### src/rtl/rect_cmd_sequencer_pkg.sv
// -----------------------------------------------------------------------------
// rect_cmd_sequencer_pkg
// Shared definitions for the rectangle command sequencer:
//   - default queue depth and colour width
//   - coordinate/size field width and packed command payload layout
//   - sequencer FSM state encoding
//   - helper that flags commands with a zero dimension
// -----------------------------------------------------------------------------
package rect_cmd_sequencer_pkg;

   localparam int FIFO_DEPTH_DEFAULT = 4;
   localparam int COLOUR_W_DEFAULT   = 3;
   localparam int COORD_W            = 8;

   // Payload layout, LSB first: x, y, w, h, then colour above GEOM_W.
   localparam int GEOM_W = 4 * COORD_W;

   typedef enum logic [1:0] {
      ST_IDLE    = 2'd0,
      ST_LOAD    = 2'd1,
      ST_DRAW    = 2'd2,
      ST_RELEASE = 2'd3
   } seq_state_t;

   // The rasteriser counts until it reaches width/height, so a zero
   // dimension would never finish; such commands are dropped instead.
   function automatic logic is_degenerate(input logic [COORD_W-1:0] w,
                                          input logic [COORD_W-1:0] h);
      return (w == '0) || (h == '0);
   endfunction

endpackage

### src/rtl/rect_cmd_sequencer_fifo.sv
// -----------------------------------------------------------------------------
// rect_cmd_fifo
// Synchronous first-word-fall-through FIFO holding packed draw commands.
// Ports:
//   clk, reset      clock, synchronous active-high reset
//   push, push_data write request and payload (ignored when full)
//   pop             remove the head entry (ignored when empty)
//   head_data       current head entry, valid whenever empty is low
//   count           number of stored entries (0..DEPTH)
//   full, empty     status flags derived from count
// -----------------------------------------------------------------------------
module rect_cmd_fifo #(
   parameter  int DEPTH = 4,
   parameter  int WIDTH = 35,
   localparam int PTR_W = $clog2(DEPTH),
   localparam int CNT_W = PTR_W + 1
) (
   input  logic             clk,
   input  logic             reset,
   input  logic             push,
   input  logic [WIDTH-1:0] push_data,
   input  logic             pop,
   output logic [WIDTH-1:0] head_data,
   output logic [CNT_W-1:0] count,
   output logic             full,
   output logic             empty
);

   logic [WIDTH-1:0] mem [DEPTH];
   logic [PTR_W-1:0] wr_ptr_reg;
   logic [PTR_W-1:0] rd_ptr_reg;
   logic [CNT_W-1:0] count_reg;
   logic             push_ok;
   logic             pop_ok;

   assign full    = (count_reg == CNT_W'(DEPTH));
   assign empty   = (count_reg == '0);
   assign push_ok = push & ~full;
   assign pop_ok  = pop & ~empty;
   assign count   = count_reg;

   // Head must be visible in the same cycle the sequencer pops it, so the
   // read is asynchronous; the queue is tiny and maps to distributed RAM.
   assign head_data = mem[rd_ptr_reg];

   // Storage has no reset: stale entries are never read because empty gates pops.
   always_ff @(posedge clk) begin
      if (push_ok) begin
         mem[wr_ptr_reg] <= push_data;
      end
   end

   // DEPTH is a power of two, so pointers wrap naturally at PTR_W bits.
   always_ff @(posedge clk) begin
      if (reset) begin
         wr_ptr_reg <= '0;
         rd_ptr_reg <= '0;
         count_reg  <= '0;
      end else begin
         if (push_ok) begin
            wr_ptr_reg <= wr_ptr_reg + 1'b1;
         end
         if (pop_ok) begin
            rd_ptr_reg <= rd_ptr_reg + 1'b1;
         end
         case ({push_ok, pop_ok})
            2'b10:   count_reg <= count_reg + 1'b1;
            2'b01:   count_reg <= count_reg - 1'b1;
            default: count_reg <= count_reg;
         endcase
      end
   end

endmodule

### src/rtl/rect_cmd_sequencer.sv
// -----------------------------------------------------------------------------
// rect_cmd_sequencer
// Queues rectangle draw commands and issues them one at a time to the
// rectangle rasteriser, generating the colour and plot strobe for the VGA
// adapter.
// Ports:
//   clk, reset                          clock, synchronous active-high reset
//   cmd_valid/cmd_ready                 command handshake (transfer when both high)
//   cmd_x/cmd_y/cmd_w/cmd_h/cmd_colour  command origin, size and fill colour
//   rect_start_x/y, rect_width/height   geometry of the rectangle being drawn
//   rect_enable                         rasteriser enable
//   rect_finished                       rasteriser finished_draw
//   colour_out                          colour of the current rectangle
//   plot                                VGA write strobe for the rasteriser x/y
//   busy                                high unless idle with an empty queue
//   queue_count                         commands currently buffered
// -----------------------------------------------------------------------------
module rect_cmd_sequencer
   import rect_cmd_sequencer_pkg::*;
#(
   parameter int FIFO_DEPTH = FIFO_DEPTH_DEFAULT,
   parameter int COLOUR_W   = COLOUR_W_DEFAULT
) (
   input  logic                        clk,
   input  logic                        reset,
   input  logic                        cmd_valid,
   output logic                        cmd_ready,
   input  logic [7:0]                  cmd_x,
   input  logic [7:0]                  cmd_y,
   input  logic [7:0]                  cmd_w,
   input  logic [7:0]                  cmd_h,
   input  logic [COLOUR_W-1:0]         cmd_colour,
   output logic [7:0]                  rect_start_x,
   output logic [7:0]                  rect_start_y,
   output logic [7:0]                  rect_width,
   output logic [7:0]                  rect_height,
   output logic                        rect_enable,
   input  logic                        rect_finished,
   output logic [COLOUR_W-1:0]         colour_out,
   output logic                        plot,
   output logic                        busy,
   output logic [$clog2(FIFO_DEPTH):0] queue_count
);

   localparam int PAYLOAD_W = GEOM_W + COLOUR_W;

   seq_state_t             state_reg;
   logic [PAYLOAD_W-1:0]   push_payload;
   logic [PAYLOAD_W-1:0]   head_payload;
   logic                   fifo_full;
   logic                   fifo_empty;
   logic                   push;
   logic                   pop;
   logic [COORD_W-1:0]     head_x;
   logic [COORD_W-1:0]     head_y;
   logic [COORD_W-1:0]     head_w;
   logic [COORD_W-1:0]     head_h;
   logic [COLOUR_W-1:0]    head_colour;

   // Ready depends only on the registered count, so a push against a full
   // queue waits one cycle even if the sequencer pops on that same edge.
   assign cmd_ready    = ~fifo_full;
   assign push         = cmd_valid & cmd_ready;
   assign pop          = (state_reg == ST_LOAD);
   assign push_payload = {cmd_colour, cmd_h, cmd_w, cmd_y, cmd_x};

   assign head_x      = head_payload[0*COORD_W +: COORD_W];
   assign head_y      = head_payload[1*COORD_W +: COORD_W];
   assign head_w      = head_payload[2*COORD_W +: COORD_W];
   assign head_h      = head_payload[3*COORD_W +: COORD_W];
   assign head_colour = head_payload[GEOM_W +: COLOUR_W];

   rect_cmd_fifo #(
      .DEPTH (FIFO_DEPTH),
      .WIDTH (PAYLOAD_W)
   ) u_fifo (
      .clk       (clk),
      .reset     (reset),
      .push      (push),
      .push_data (push_payload),
      .pop       (pop),
      .head_data (head_payload),
      .count     (queue_count),
      .full      (fifo_full),
      .empty     (fifo_empty)
   );

   always_ff @(posedge clk) begin
      if (reset) begin
         state_reg    <= ST_IDLE;
         rect_start_x <= '0;
         rect_start_y <= '0;
         rect_width   <= '0;
         rect_height  <= '0;
         colour_out   <= '0;
         rect_enable  <= 1'b0;
      end else begin
         case (state_reg)
            ST_IDLE: begin
               if (!fifo_empty) begin
                  state_reg <= ST_LOAD;
               end
            end
            ST_LOAD: begin
               // Geometry and colour are captured here and stay frozen
               // until the next LOAD, so they are stable throughout DRAW.
               rect_start_x <= head_x;
               rect_start_y <= head_y;
               rect_width   <= head_w;
               rect_height  <= head_h;
               colour_out   <= head_colour;
               if (is_degenerate(head_w, head_h)) begin
                  state_reg <= ST_IDLE;
               end else begin
                  state_reg   <= ST_DRAW;
                  rect_enable <= 1'b1;
               end
            end
            ST_DRAW: begin
               if (rect_finished) begin
                  state_reg   <= ST_RELEASE;
                  rect_enable <= 1'b0;
               end
            end
            ST_RELEASE: begin
               // One cycle with enable low lets the rasteriser clear its
               // counters and finished flag before the next rectangle.
               state_reg <= ST_IDLE;
            end
            default: begin
               state_reg   <= ST_IDLE;
               rect_enable <= 1'b0;
            end
         endcase
      end
   end

   // Suppressing plot while finished is high avoids repeating the last pixel.
   assign plot = (state_reg == ST_DRAW) & rect_enable & ~rect_finished;
   assign busy = (state_reg != ST_IDLE) | ~fifo_empty;

endmodule

### config.mk
export PLATFORM = asap7
export DESIGN_NAME = rect_cmd_sequencer
export DESIGN_NICKNAME = d
export VERILOG_FILES = /design/src/rtl/rect_cmd_sequencer_pkg.sv /design/src/rtl/rect_cmd_sequencer_fifo.sv /design/src/rtl/rect_cmd_sequencer.sv
export SDC_FILE = /design/constraint.sdc
export NUM_CORES = 1
export LEC_CHECK = 0
export ABC_CLOCK_PERIOD_IN_PS = 365
export BUFFER_PORTS_ARGS = -buffer_cell BUFx2_ASAP7_75t_R
export CAP_MARGIN = 20
export CORE_MARGIN = 1
export CORE_UTILIZATION = 53
export CORNER = BC
export CTS_CLUSTER_DIAMETER = 10
export DETAILED_ROUTE_END_ITERATION = 8
export PLACE_DENSITY = 0.74
export SLEW_MARGIN = 0
export SYNTH_ARGS = -nofsm -noshare
export SYNTH_HDL_FRONTEND = slang
export SYNTH_SLANG_ARGS = --single-unit
### constraint.sdc
# times in ps, capacitances in fF
create_clock -name clk -period 365 [get_ports clk]
set_input_delay 36.5 -clock clk [delete_from_list [all_inputs] [get_ports clk]]
set_output_delay 36.5 -clock clk [all_outputs]
set_load 1 [all_outputs]
==> results of run 1 <==
[cell type report]
class                           instances  area (um^2)  area share
Clock buffer                           23        4.826     0.03663
Clock inverter                          8        1.225    0.009296
Inverter                              117        5.132     0.03896
Multi-Input combinational cell        546        51.54      0.3912
Sequential cell                       187        54.56      0.4141
Tap cell                              108        3.149     0.02390
Timing Repair Buffer                  146        11.31     0.08588
[layer usage]
metal | track usage | up-vias
M1 | - | 3207
M2 | 0.2143 | 4076
M3 | 0.1687 | 332
M4 | 0.02175 | 56
M5 | 0.02740 | 0
M6 | 0 | 0
M7 | 0 | -
[per-stage QoR]
stage	cell area [um^2]	hold slack (ps)	power [mW]
2_1_floorplan	116.7	40.08	2.283
3_5_place_dp	121.9	47.20	2.439
5_1_grt	131.7	0.06004	3.213
4_1_cts	131.4	0.04657	3.125
3_3_place_gp	121.9	47.10	2.433
6_report	131.7	1.458	3.118
[power by group]
| part | leakage (nW) | switching (mW) | internal, mW | total [mW] |
|---|---|---|---|---|
| Clock | 5.25 | 0.304 | 0.386 | 0.690 |
| Sequential | 29.2 | 0.201 | 1.27 | 1.48 |
| Combinational | 45.1 | 0.404 | 0.548 | 0.952 |
| Total | 79.5 | 0.909 | 2.21 | 3.12 |
[kinds of logic (layout without fill, tap and decap cells)]
| logic type | Yosys count | after routing | synth area share |
|---|---|---|---|
| buf+inv | 184 | 294 | 0.09135 |
| compound gates | 263 | 263 | 0.2241 |
| simple gates | 278 | 278 | 0.2103 |
| flops | 187 | 187 | 0.4674 |
| xor+xnor | 5 | 5 | 0.006873 |
[Yosys cell counts (all sizes together), types with 3 or more instances]
cell / count
AO21: 155
NAND2: 70
AND4: 3
XNOR2: 3
OA211: 101
DFFHQN: 187
AND3: 7
BUF: 67
INV: 117
OR3: 35
AND2: 7
OA21: 3
OR4: 8
NOR2: 144
[timing repair]
item | in CTS | in global routing
endpoints found under the hold margin | 141 | 7
hold buffers | 47 | 5
setup buffers | 0 | 0
[worst register-to-register path, stage by stage (launching register included)]
cell,delay (ps)
DFFHQNx1,72
INVx2,55
OA211x2,57
OR4x1,27
OR5x1,35
AND4x1,18
AO21x2,18
[worst min path at each step]
stage | endpoint | cells past startpoint
after global placement | u_fifo.rd_ptr_reg[1]$_SDFFE_PP0P_ | 2
after global routing | u_fifo.mem[3][27]$_DFFE_PP_ | 3
after detailed placement | u_fifo.rd_ptr_reg[1]$_SDFFE_PP0P_ | 2
after CTS | u_fifo.mem[2][22]$_DFFE_PP_ | 3
final | u_fifo.mem[3][27]$_DFFE_PP_ | 3
after floorplan | u_fifo.mem[1][34]$_DFFE_PP_ | 1
==> reports/results.ini, run 1 <==
[outcome]
outcome = finished, final reports clean

[placed_design]
portBuffers = 80
hpwl_mm = 1.308
pre_cts_ws_ps = 84.06
place_congestion = 0.5463
dp_cells = 1052

[final_layout]
drive_gt1_frac = 0.2950
largest_register = u_fifo.mem
fin_util = 0.6107
mostFrequentLayoutCell = DFFHQNx1
antenna_cells = 0
n_fill_cell = 1167
areaGrowthSynthToFinish_pct = 12.92
final_cell_mix = DFFHQNx1 (186), AO21x1 (153), NOR2x1 (144)
fin_nets = 1054
largest_register_ffs = 140
finalNonFillerCells = 1135

[clock_network]
clock-sinks = 187
cts_tree = built
clock_latency_ps = 64
htree_levels = 4
clk_pin_slew_ps = 14
cts_made_buffers = 17
cts_resized = 0
clock-root-buffer = BUFx4
cts_buffer_depth = 2

[worst_setup_path]
crit_end = state_reg[1]$_SDFFE_PP0P_
worst_r2r_endpoint = state_reg[1]$_SDFFE_PP0P_
required_ps = 423
path_cells = INVx2 > OA211x2 > OR4x1 > OR5x1 > AND4x1 > AO21x2
path_class = flip-flop to flip-flop
crit_buf_inv = 1
crit_slowest_cell = DFFHQNx1
path_delay_family = simple AND/OR/NAND/NOR gates
r2r_cells = 6
max_stage_delay_ps = 72
cp_max_fo = 35
cp.depth = 6
setup.worst_path.end_class = flip-flop
rrSetupSlack_ps = 81
startpoint_type = flip-flop
crit_arrival_ps = 342

[route]
m2Wirelength_um = 879
wl_mm = 2.025
drtAntennaViolNets = 0
route.m4.wl_um = 159
wl_per_cell_um = 1.784
top_layer_used = M5
drt_iter0_drc = 217
first_pass_iters = 4
routed-wl-m3_um = 927
vias = 7671
drc = 0
drt-vias-per-instance = 6.759

[logic_synthesis]
synthFlopType = DFFHQNx1
seq_area_frac_synth = 0.4674
ys_warn_count = 1
mappedNetlistArea_um2 = 116.7
yosys.area.top_type_share = 0.4674
synth_top_cells_by_area = DFFHQNx1 (47%), AO21x1 (11%), NOR2x1 (11%), OA211x2 (10%), NAND2x1 (5.2%)
yosysUniqueCellTypes = 25
synth_nets = 956
ys_ff_latch = 187
synth_cells = 917
async_reset_ff_frac = 0
yosys.area.top_type = DFFHQNx1
syn_avg_cell_area_um2 = 0.1272

[global_route]
gr-usage-all-layers = 0.08826
grt_pass1_wl_mm = 3.273
grt.overflow.total = 0
grt_max_degree = 51
first_global_vias = 6983

[sta]
slew_headroom = 0.6160
finalSetupViolCount = 0
rsz0062_at_grt = false
fin_setup_tns_ps = 0
setup_ws_ps = 80.80
drv_slew = 0
fin_crit_sh = 0.7786
max_freq_mhz = 3519
fin_skew_ps = 5.168
period_needed_ps = 284.2
final_hold_viol_count = 0
tightestPinTransition_ps = 122.9

[run]
drv_cap = 0

[pwr]
ir_drop_uv = 8469
p_per_area_nw_per_um2 = 23670
leakage_nw = 79.53

[die]
die_w_um = 16.84
initial_core_util = 0.5408
die_area_um2 = 283.5
design.core.area_um2 = 215.7
die_h_um = 16.84
num_rows = 54
io_pins = 81

[min_path]
worstHoldStart = cmd_h[3]
hp-class = primary input to flip-flop

No activity file was read; power rests on OpenSTA's default activity.
==> run 2, diff against run 1 <==
--- a/config.mk
+++ b/config.mk
@@ -5,7 +5,7 @@
 export SDC_FILE = /design/constraint.sdc
 export NUM_CORES = 1
 export LEC_CHECK = 0
-export ABC_CLOCK_PERIOD_IN_PS = 365
+export ABC_CLOCK_PERIOD_IN_PS = 255
 export BUFFER_PORTS_ARGS = -buffer_cell BUFx2_ASAP7_75t_R
 export CAP_MARGIN = 20
 export CORE_MARGIN = 1
@@ -13,7 +13,7 @@
 export CORNER = BC
 export CTS_CLUSTER_DIAMETER = 10
 export DETAILED_ROUTE_END_ITERATION = 8
-export PLACE_DENSITY = 0.74
+export PLACE_DENSITY = 0.77
 export SLEW_MARGIN = 0
 export SYNTH_ARGS = -nofsm -noshare
 export SYNTH_HDL_FRONTEND = slang
==> constraint.sdc (replaced) <==
# times in ps, capacitances in fF
create_clock -name clk -period 255 [get_ports clk]
set_input_delay 25.5 -clock clk [delete_from_list [all_inputs] [get_ports clk]]
set_output_delay 25.5 -clock clk [all_outputs]
set_load 1 [all_outputs]
==> reports/results.ini, run 2 (synthesis gave the netlist of run 1 again) <==
[final_layout]
fin_nets = 1081  ; +2.6%
fin_util = 0.6198  ; +0.009056
multi_input_area_um2 = 51.54  ; unchanged
final_area_um2 = 133.7  ; +1.5%
drive_gt1_frac = 0.3137  ; +0.01871
largest_register_ffs = 140  ; unchanged
finalNonFillerCells = 1163  ; +2.5%
seqCellArea_um2 = 54.56  ; unchanged
areaGrowthSynthToFinish_pct = 14.60
largest_register = u_fifo.mem
antenna_cells = 0  ; unchanged
mostFrequentLayoutCell = DFFHQNx1
final_cell_mix = DFFHQNx1 (186), AO21x1 (153), BUFx2 (153)
n_fill_cell = 1133  ; -2.9%

[worst_setup_path]
r2r_cells = 6  ; unchanged
required_ps = 313  ; -110 ps
path_cells = INVx2 > OA211x2 > OR4x1 > OR5x1 > AND4x1 > AO21x2
max_stage_delay_ps = 48  ; -24 ps
worst_r2r_endpoint = state_reg[1]$_SDFFE_PP0P_
path_delay_family = simple AND/OR/NAND/NOR gates
crit_buf_inv = 1  ; unchanged
setup.worst_path.end_class = flip-flop
crit_arrival_ps = 291  ; -51 ps
cp_max_fo = 35  ; unchanged
startpoint_type = flip-flop
rrSetupSlack_ps = 23  ; -58 ps
path_class = flip-flop to flip-flop
crit_slowest_cell = OA211x2

[global_route]
grt.overflow.total = 0  ; unchanged
grt_max_degree = 49  ; -3.9%
gr-usage-all-layers = 0.08831  ; about the same
first_global_vias = 7206  ; +3.2%
grt_pass1_wl_mm = 3.304  ; +0.95%

[die]
die_w_um = 16.84  ; unchanged
design.core.area_um2 = 215.7  ; unchanged
die_area_um2 = 283.5  ; unchanged
num_rows = 54  ; unchanged
initial_core_util = 0.5408  ; unchanged
io_pins = 81  ; unchanged
die_h_um = 16.84  ; unchanged

[sta]
fin_skew_ps = 4.652  ; -0.5156 ps
drv_slew = 0  ; unchanged
slew_headroom = 0.6743  ; +0.05832
hold_slack_ps = 1.274  ; -0.1844 ps
fin_setup_tns_ps = 0  ; unchanged
fin_crit_sh = 0.9112  ; +0.1326
finalSetupViolCount = 0  ; unchanged
setup_ws_ps = 22.64  ; -58.16 ps
final_hold_viol_count = 0  ; unchanged
period_needed_ps = 232.4  ; -51.84 ps
rsz0062_at_grt = false
tightestPinTransition_ps = 104.2  ; -18.66 ps
max_freq_mhz = 4304  ; +22%

[route]
wl_mm = 2.021  ; -0.20%
drt-vias-per-instance = 6.752  ; about the same
vias = 7853  ; +2.4%
wl_per_cell_um = 1.738  ; -2.6%
drtAntennaViolNets = 0  ; unchanged
drc = 0  ; unchanged
first_pass_iters = 4  ; unchanged
drt_iter0_drc = 174  ; -20%

[clock_network]
clock_latency_ps = 64  ; about the same
clock-root-buffer = BUFx4
cts_setup_buffers = 0  ; unchanged
cts_buffer_depth = 2  ; unchanged
htree_levels = 4  ; unchanged
cts_tree = built
clk_pin_slew_ps = 17  ; +3 ps
clock-sinks = 187  ; unchanged
cts_made_buffers = 17  ; unchanged

[placed_design]
portBuffers = 80  ; unchanged
pre_cts_ws_ps = 24.87  ; -59.19 ps
place_congestion = 0.5449  ; -0.26%
hpwl_mm = 1.354  ; +3.5%
place_area_um2 = 122.5  ; +0.53%
dp_cells = 1058  ; +0.57%

[pwr]
switching_power_mw = 1.299  ; +43%
power_mw = 4.468  ; +43%
switching_share = 0.2908  ; -0.0008590
p_per_area_nw_per_um2 = 33420  ; +41%
ir_drop_uv = 8677  ; +2.5%
p_clk_frac = 0.219  ; -0.002
seq_power_share = 0.472  ; about the same
intPower_mw = 3.169  ; +43%
power_frac_comb = 0.308  ; +0.003
leakage_nw = 81.41  ; +2.4%

[min_path]
holdPathEnd = u_fifo.mem[0][26]$_DFFE_PP_
hp-class = primary input to flip-flop
worstHoldStart = cmd_h[2]
min_path_cells = 4  ; +1

[run]
drv_cap = 0  ; unchanged

[outcome]
outcome = finished, final reports clean

## run 2: power by group through the flow
stage | clock network, mW | registers [mW] | logic, mW
CTS | 0.989 | 2.11 | 1.38
floorplan | 0 | 2.12 | 1.15
finish | 0.980 | 2.11 | 1.38
global route | 1.02 | 2.13 | 1.46
detailed placement | 0 | 2.15 | 1.35
global placement | 0 | 2.15 | 1.34
## run 2: worst max-delay path by stage
stage / start / slack (ps) / depth (start not counted) / endpoint
detailed placement: flip-flop / 25 / 6 / rect_enable$_SDFFE_PP0P_
global placement: flip-flop / 26 / 6 / rect_enable$_SDFFE_PP0P_
global route: flip-flop / 18 / 6 / state_reg[1]$_SDFFE_PP0P_
CTS: flip-flop / 28 / 6 / state_reg[1]$_SDFFE_PP0P_
floorplan: flip-flop / 48 / 7 / rect_enable$_SDFFE_PP0P_
finish: flip-flop / 23 / 6 / state_reg[1]$_SDFFE_PP0P_
## run 2: layer usage
metal | vias up | routed length (um) | global-route usage
M4 | 53 | 199 | 0.02480
M3 | 397 | 935 | 0.1709
M5 | 0 | 48 | 0.02123
M2 | 4141 | 838 | 0.2145
M7 | - | 0 | 0
M6 | 0 | 0 | 0
M1 | 3262 | - | -
## run 2: what timing repair did
action / in CTS / in global routing
hold endpoints to repair: 143 / 0
gates resized for setup: 0 / 0
hold buffers: 73 / 0
## run 2: final cells by class
class / count / area share
inverters: 117 / 0.03839
multi-input cells: 546 / 0.3855
flip-flops and latches: 187 / 0.4081
clock inverters: 10 / 0.008179
well taps: 108 / 0.02356
clock buffers: 22 / 0.03544
repair buffers: 173 / 0.1009
## run 2: tightest hold or removal path, stage by stage
cell and delay, ps:
BUFx2 10, BUFx2 12, BUFx2 15, AO21x1 15
==> run 3, diff against run 2 <==
--- a/config.mk
+++ b/config.mk
@@ -11,6 +11,7 @@
 export CORE_MARGIN = 1
 export CORE_UTILIZATION = 53
 export CORNER = BC
+export CTS_BUF_LIST = BUFx16f_ASAP7_75t_R
 export CTS_CLUSTER_DIAMETER = 10
 export DETAILED_ROUTE_END_ITERATION = 8
 export PLACE_DENSITY = 0.77
==> reports/results.ini, run 3 (synthesis gave the netlist of run 1 again) <==
[outcome]
outcome = finished, final reports clean

[clock_network]
clock-root-buffer = BUFx16f
clock-sinks = 187  ; unchanged
cts_buffer_depth = 2  ; unchanged
cts_made_buffers = 17  ; unchanged
clock_latency_ps = 52  ; -12 ps
cts_setup_buffers = 0  ; unchanged
clk_pin_slew_ps = 12  ; -5 ps
htree_levels = 4  ; unchanged
cts_resized = 0  ; unchanged
cts_tree = built

[final_layout]
largest_register = u_fifo.mem
drive_gt1_frac = 0.2902  ; -0.02355
antenna_cells = 0  ; unchanged
final_cell_mix = DFFHQNx1 (186), AO21x1 (153), NOR2x1 (144)
areaGrowthSynthToFinish_pct = 13.50
fin_util = 0.6138  ; -0.005947
largest_register_ffs = 140  ; unchanged
fin_nets = 1046  ; -3.2%
mostFrequentLayoutCell = DFFHQNx1

[worst_setup_path]
worst_r2r_endpoint = state_reg[1]$_SDFFE_PP0P_
crit_end = state_reg[1]$_SDFFE_PP0P_
setup.worst_path.end_class = flip-flop
r2r_cells = 6  ; unchanged
required_ps = 295  ; -19 ps
crit_arrival_ps = 272  ; -18 ps
cp_max_fo = 35  ; unchanged
path_class = flip-flop to flip-flop
rrSetupSlack_ps = 22  ; about the same
startpoint_type = flip-flop

[sta]
period_needed_ps = 232.6  ; +0.2231 ps
slew_headroom = 0.6754  ; +0.001075
drv_slew = 0  ; unchanged
setup_ws_ps = 22.42  ; -0.2231 ps
rsz0062_at_grt = false
max_freq_mhz = 4300  ; about the same
tightestPinTransition_ps = 103.9  ; -0.3439 ps
fin_crit_sh = 0.9121  ; about the same
final_hold_viol_count = 0  ; unchanged
fin_skew_ps = 11.15  ; +6.500 ps
finalSetupViolCount = 0  ; unchanged
hold_slack_ps = 0.7961  ; -0.4775 ps
fin_setup_tns_ps = 0  ; unchanged

[placed_design]
portBuffers = 80  ; unchanged
hpwl_mm = 1.354  ; unchanged
place_congestion = 0.5449  ; unchanged
pre_cts_ws_ps = 24.87  ; unchanged

[die]
design.core.area_um2 = 215.7  ; unchanged
num_rows = 54  ; unchanged
io_pins = 81  ; unchanged
die_area_um2 = 283.5  ; unchanged
die_h_um = 16.84  ; unchanged
initial_core_util = 0.5408  ; unchanged
die_w_um = 16.84  ; unchanged

[route]
first_pass_iters = 4  ; unchanged
drt-vias-per-instance = 6.836  ; +1.2%
wl_mm = 2.035  ; +0.69%
drc = 0  ; unchanged
drt_iter0_drc = 145  ; -17%
drtAntennaViolNets = 0  ; unchanged
wl_per_cell_um = 1.804  ; +3.8%
vias = 7711  ; -1.8%

[pwr]
ir_drop_uv = 11850  ; +37%
power_mw = 4.635  ; +3.7%
leakage_nw = 81.31  ; -0.12%
p_per_area_nw_per_um2 = 35010  ; +4.7%

[global_route]
first_global_vias = 7033  ; -2.4%
grt.overflow.total = 0  ; unchanged
gr-usage-all-layers = 0.08884  ; +0.0005301
grt_pass1_wl_mm = 3.300  ; -0.12%
grt_max_degree = 49  ; unchanged

[run]
drv_cap = 0  ; unchanged

[min_path]
hp-class = primary input to flip-flop

[run 3: cell count changes in the layout (fill, tap and decap cells not counted), sizes merged]
cell | before | now
BUF | 195 | 156
INV | 126 | 130
[run 3: metal layers]
metal / wire length (um) / vias to the layer above / global-route usage
M3: 953 / 366 / 0.1721
M4: 186 / 61 / 0.02396
M1: - / 3192 / -
M7: 0 / - / 0
M5: 52 / 0 / 0.02439
M6: 0 / 0 / 0
M2: 843 / 4092 / 0.2138
[run 3: through the flow]
| stage | cell area (um^2) | cells |
|---|---|---|
| CTS | 132.2 | 1125 |
| floorplan | 116.7 | 917 |
| global placement | 122.5 | 1058 |
| finish | 132.4 | 1128 |
| detailed placement | 122.5 | 1058 |
| global route | 132.4 | 1128 |
[run 3: where the power goes]
| group | switching (mW) | internal (mW) |
|---|---|---|
| logic | 0.583 | 0.784 |
| clock network | 0.478 | 0.675 |
| registers | 0.286 | 1.83 |
| total | 1.35 | 3.29 |
[run 3: what timing repair did]
| action | in CTS | in global routing |
|---|---|---|
| endpoints found under the setup margin | 0 | 0 |
| hold buffers | 35 | 3 |
| hold endpoints to repair | 140 | 6 |
[run 3: cell type report]
class | instances | area, um^2
repair buffers | 138 | 10.94
multi-input cells | 546 | 51.54
clock inverters | 14 | 1.327
well taps | 108 | 3.149
fillers | 1107 | 83.31
inverters | 117 | 5.132
clock buffers | 18 | 5.774
flip-flops and latches | 187 | 54.56
[run 3: how the worst min path moves through the flow]
stage,end,startpoint,cells past startpoint
after detailed placement,u_fifo.mem[2][18]$_DFFE_PP_,cmd_w[2],2
after floorplan,u_fifo.mem[1][34]$_DFFE_PP_,cmd_colour[2],1
final,u_fifo.mem[3][11]$_DFFE_PP_,cmd_y[3],3
after CTS,u_fifo.mem[0][19]$_DFFE_PP_,cmd_w[3],3
after global routing,u_fifo.mem[1][8]$_DFFE_PP_,cmd_y[0],3
after global placement,u_fifo.mem[1][19]$_DFFE_PP_,cmd_w[3],2
[run 3: worst max-delay path, cell delays in order (launching register included)]
cell      delay [ps]
DFFHQNx1          41
INVx2             35
OA211x2           48
OR4x1             27
OR5x1             36
AND4x1            18
AO21x2            18
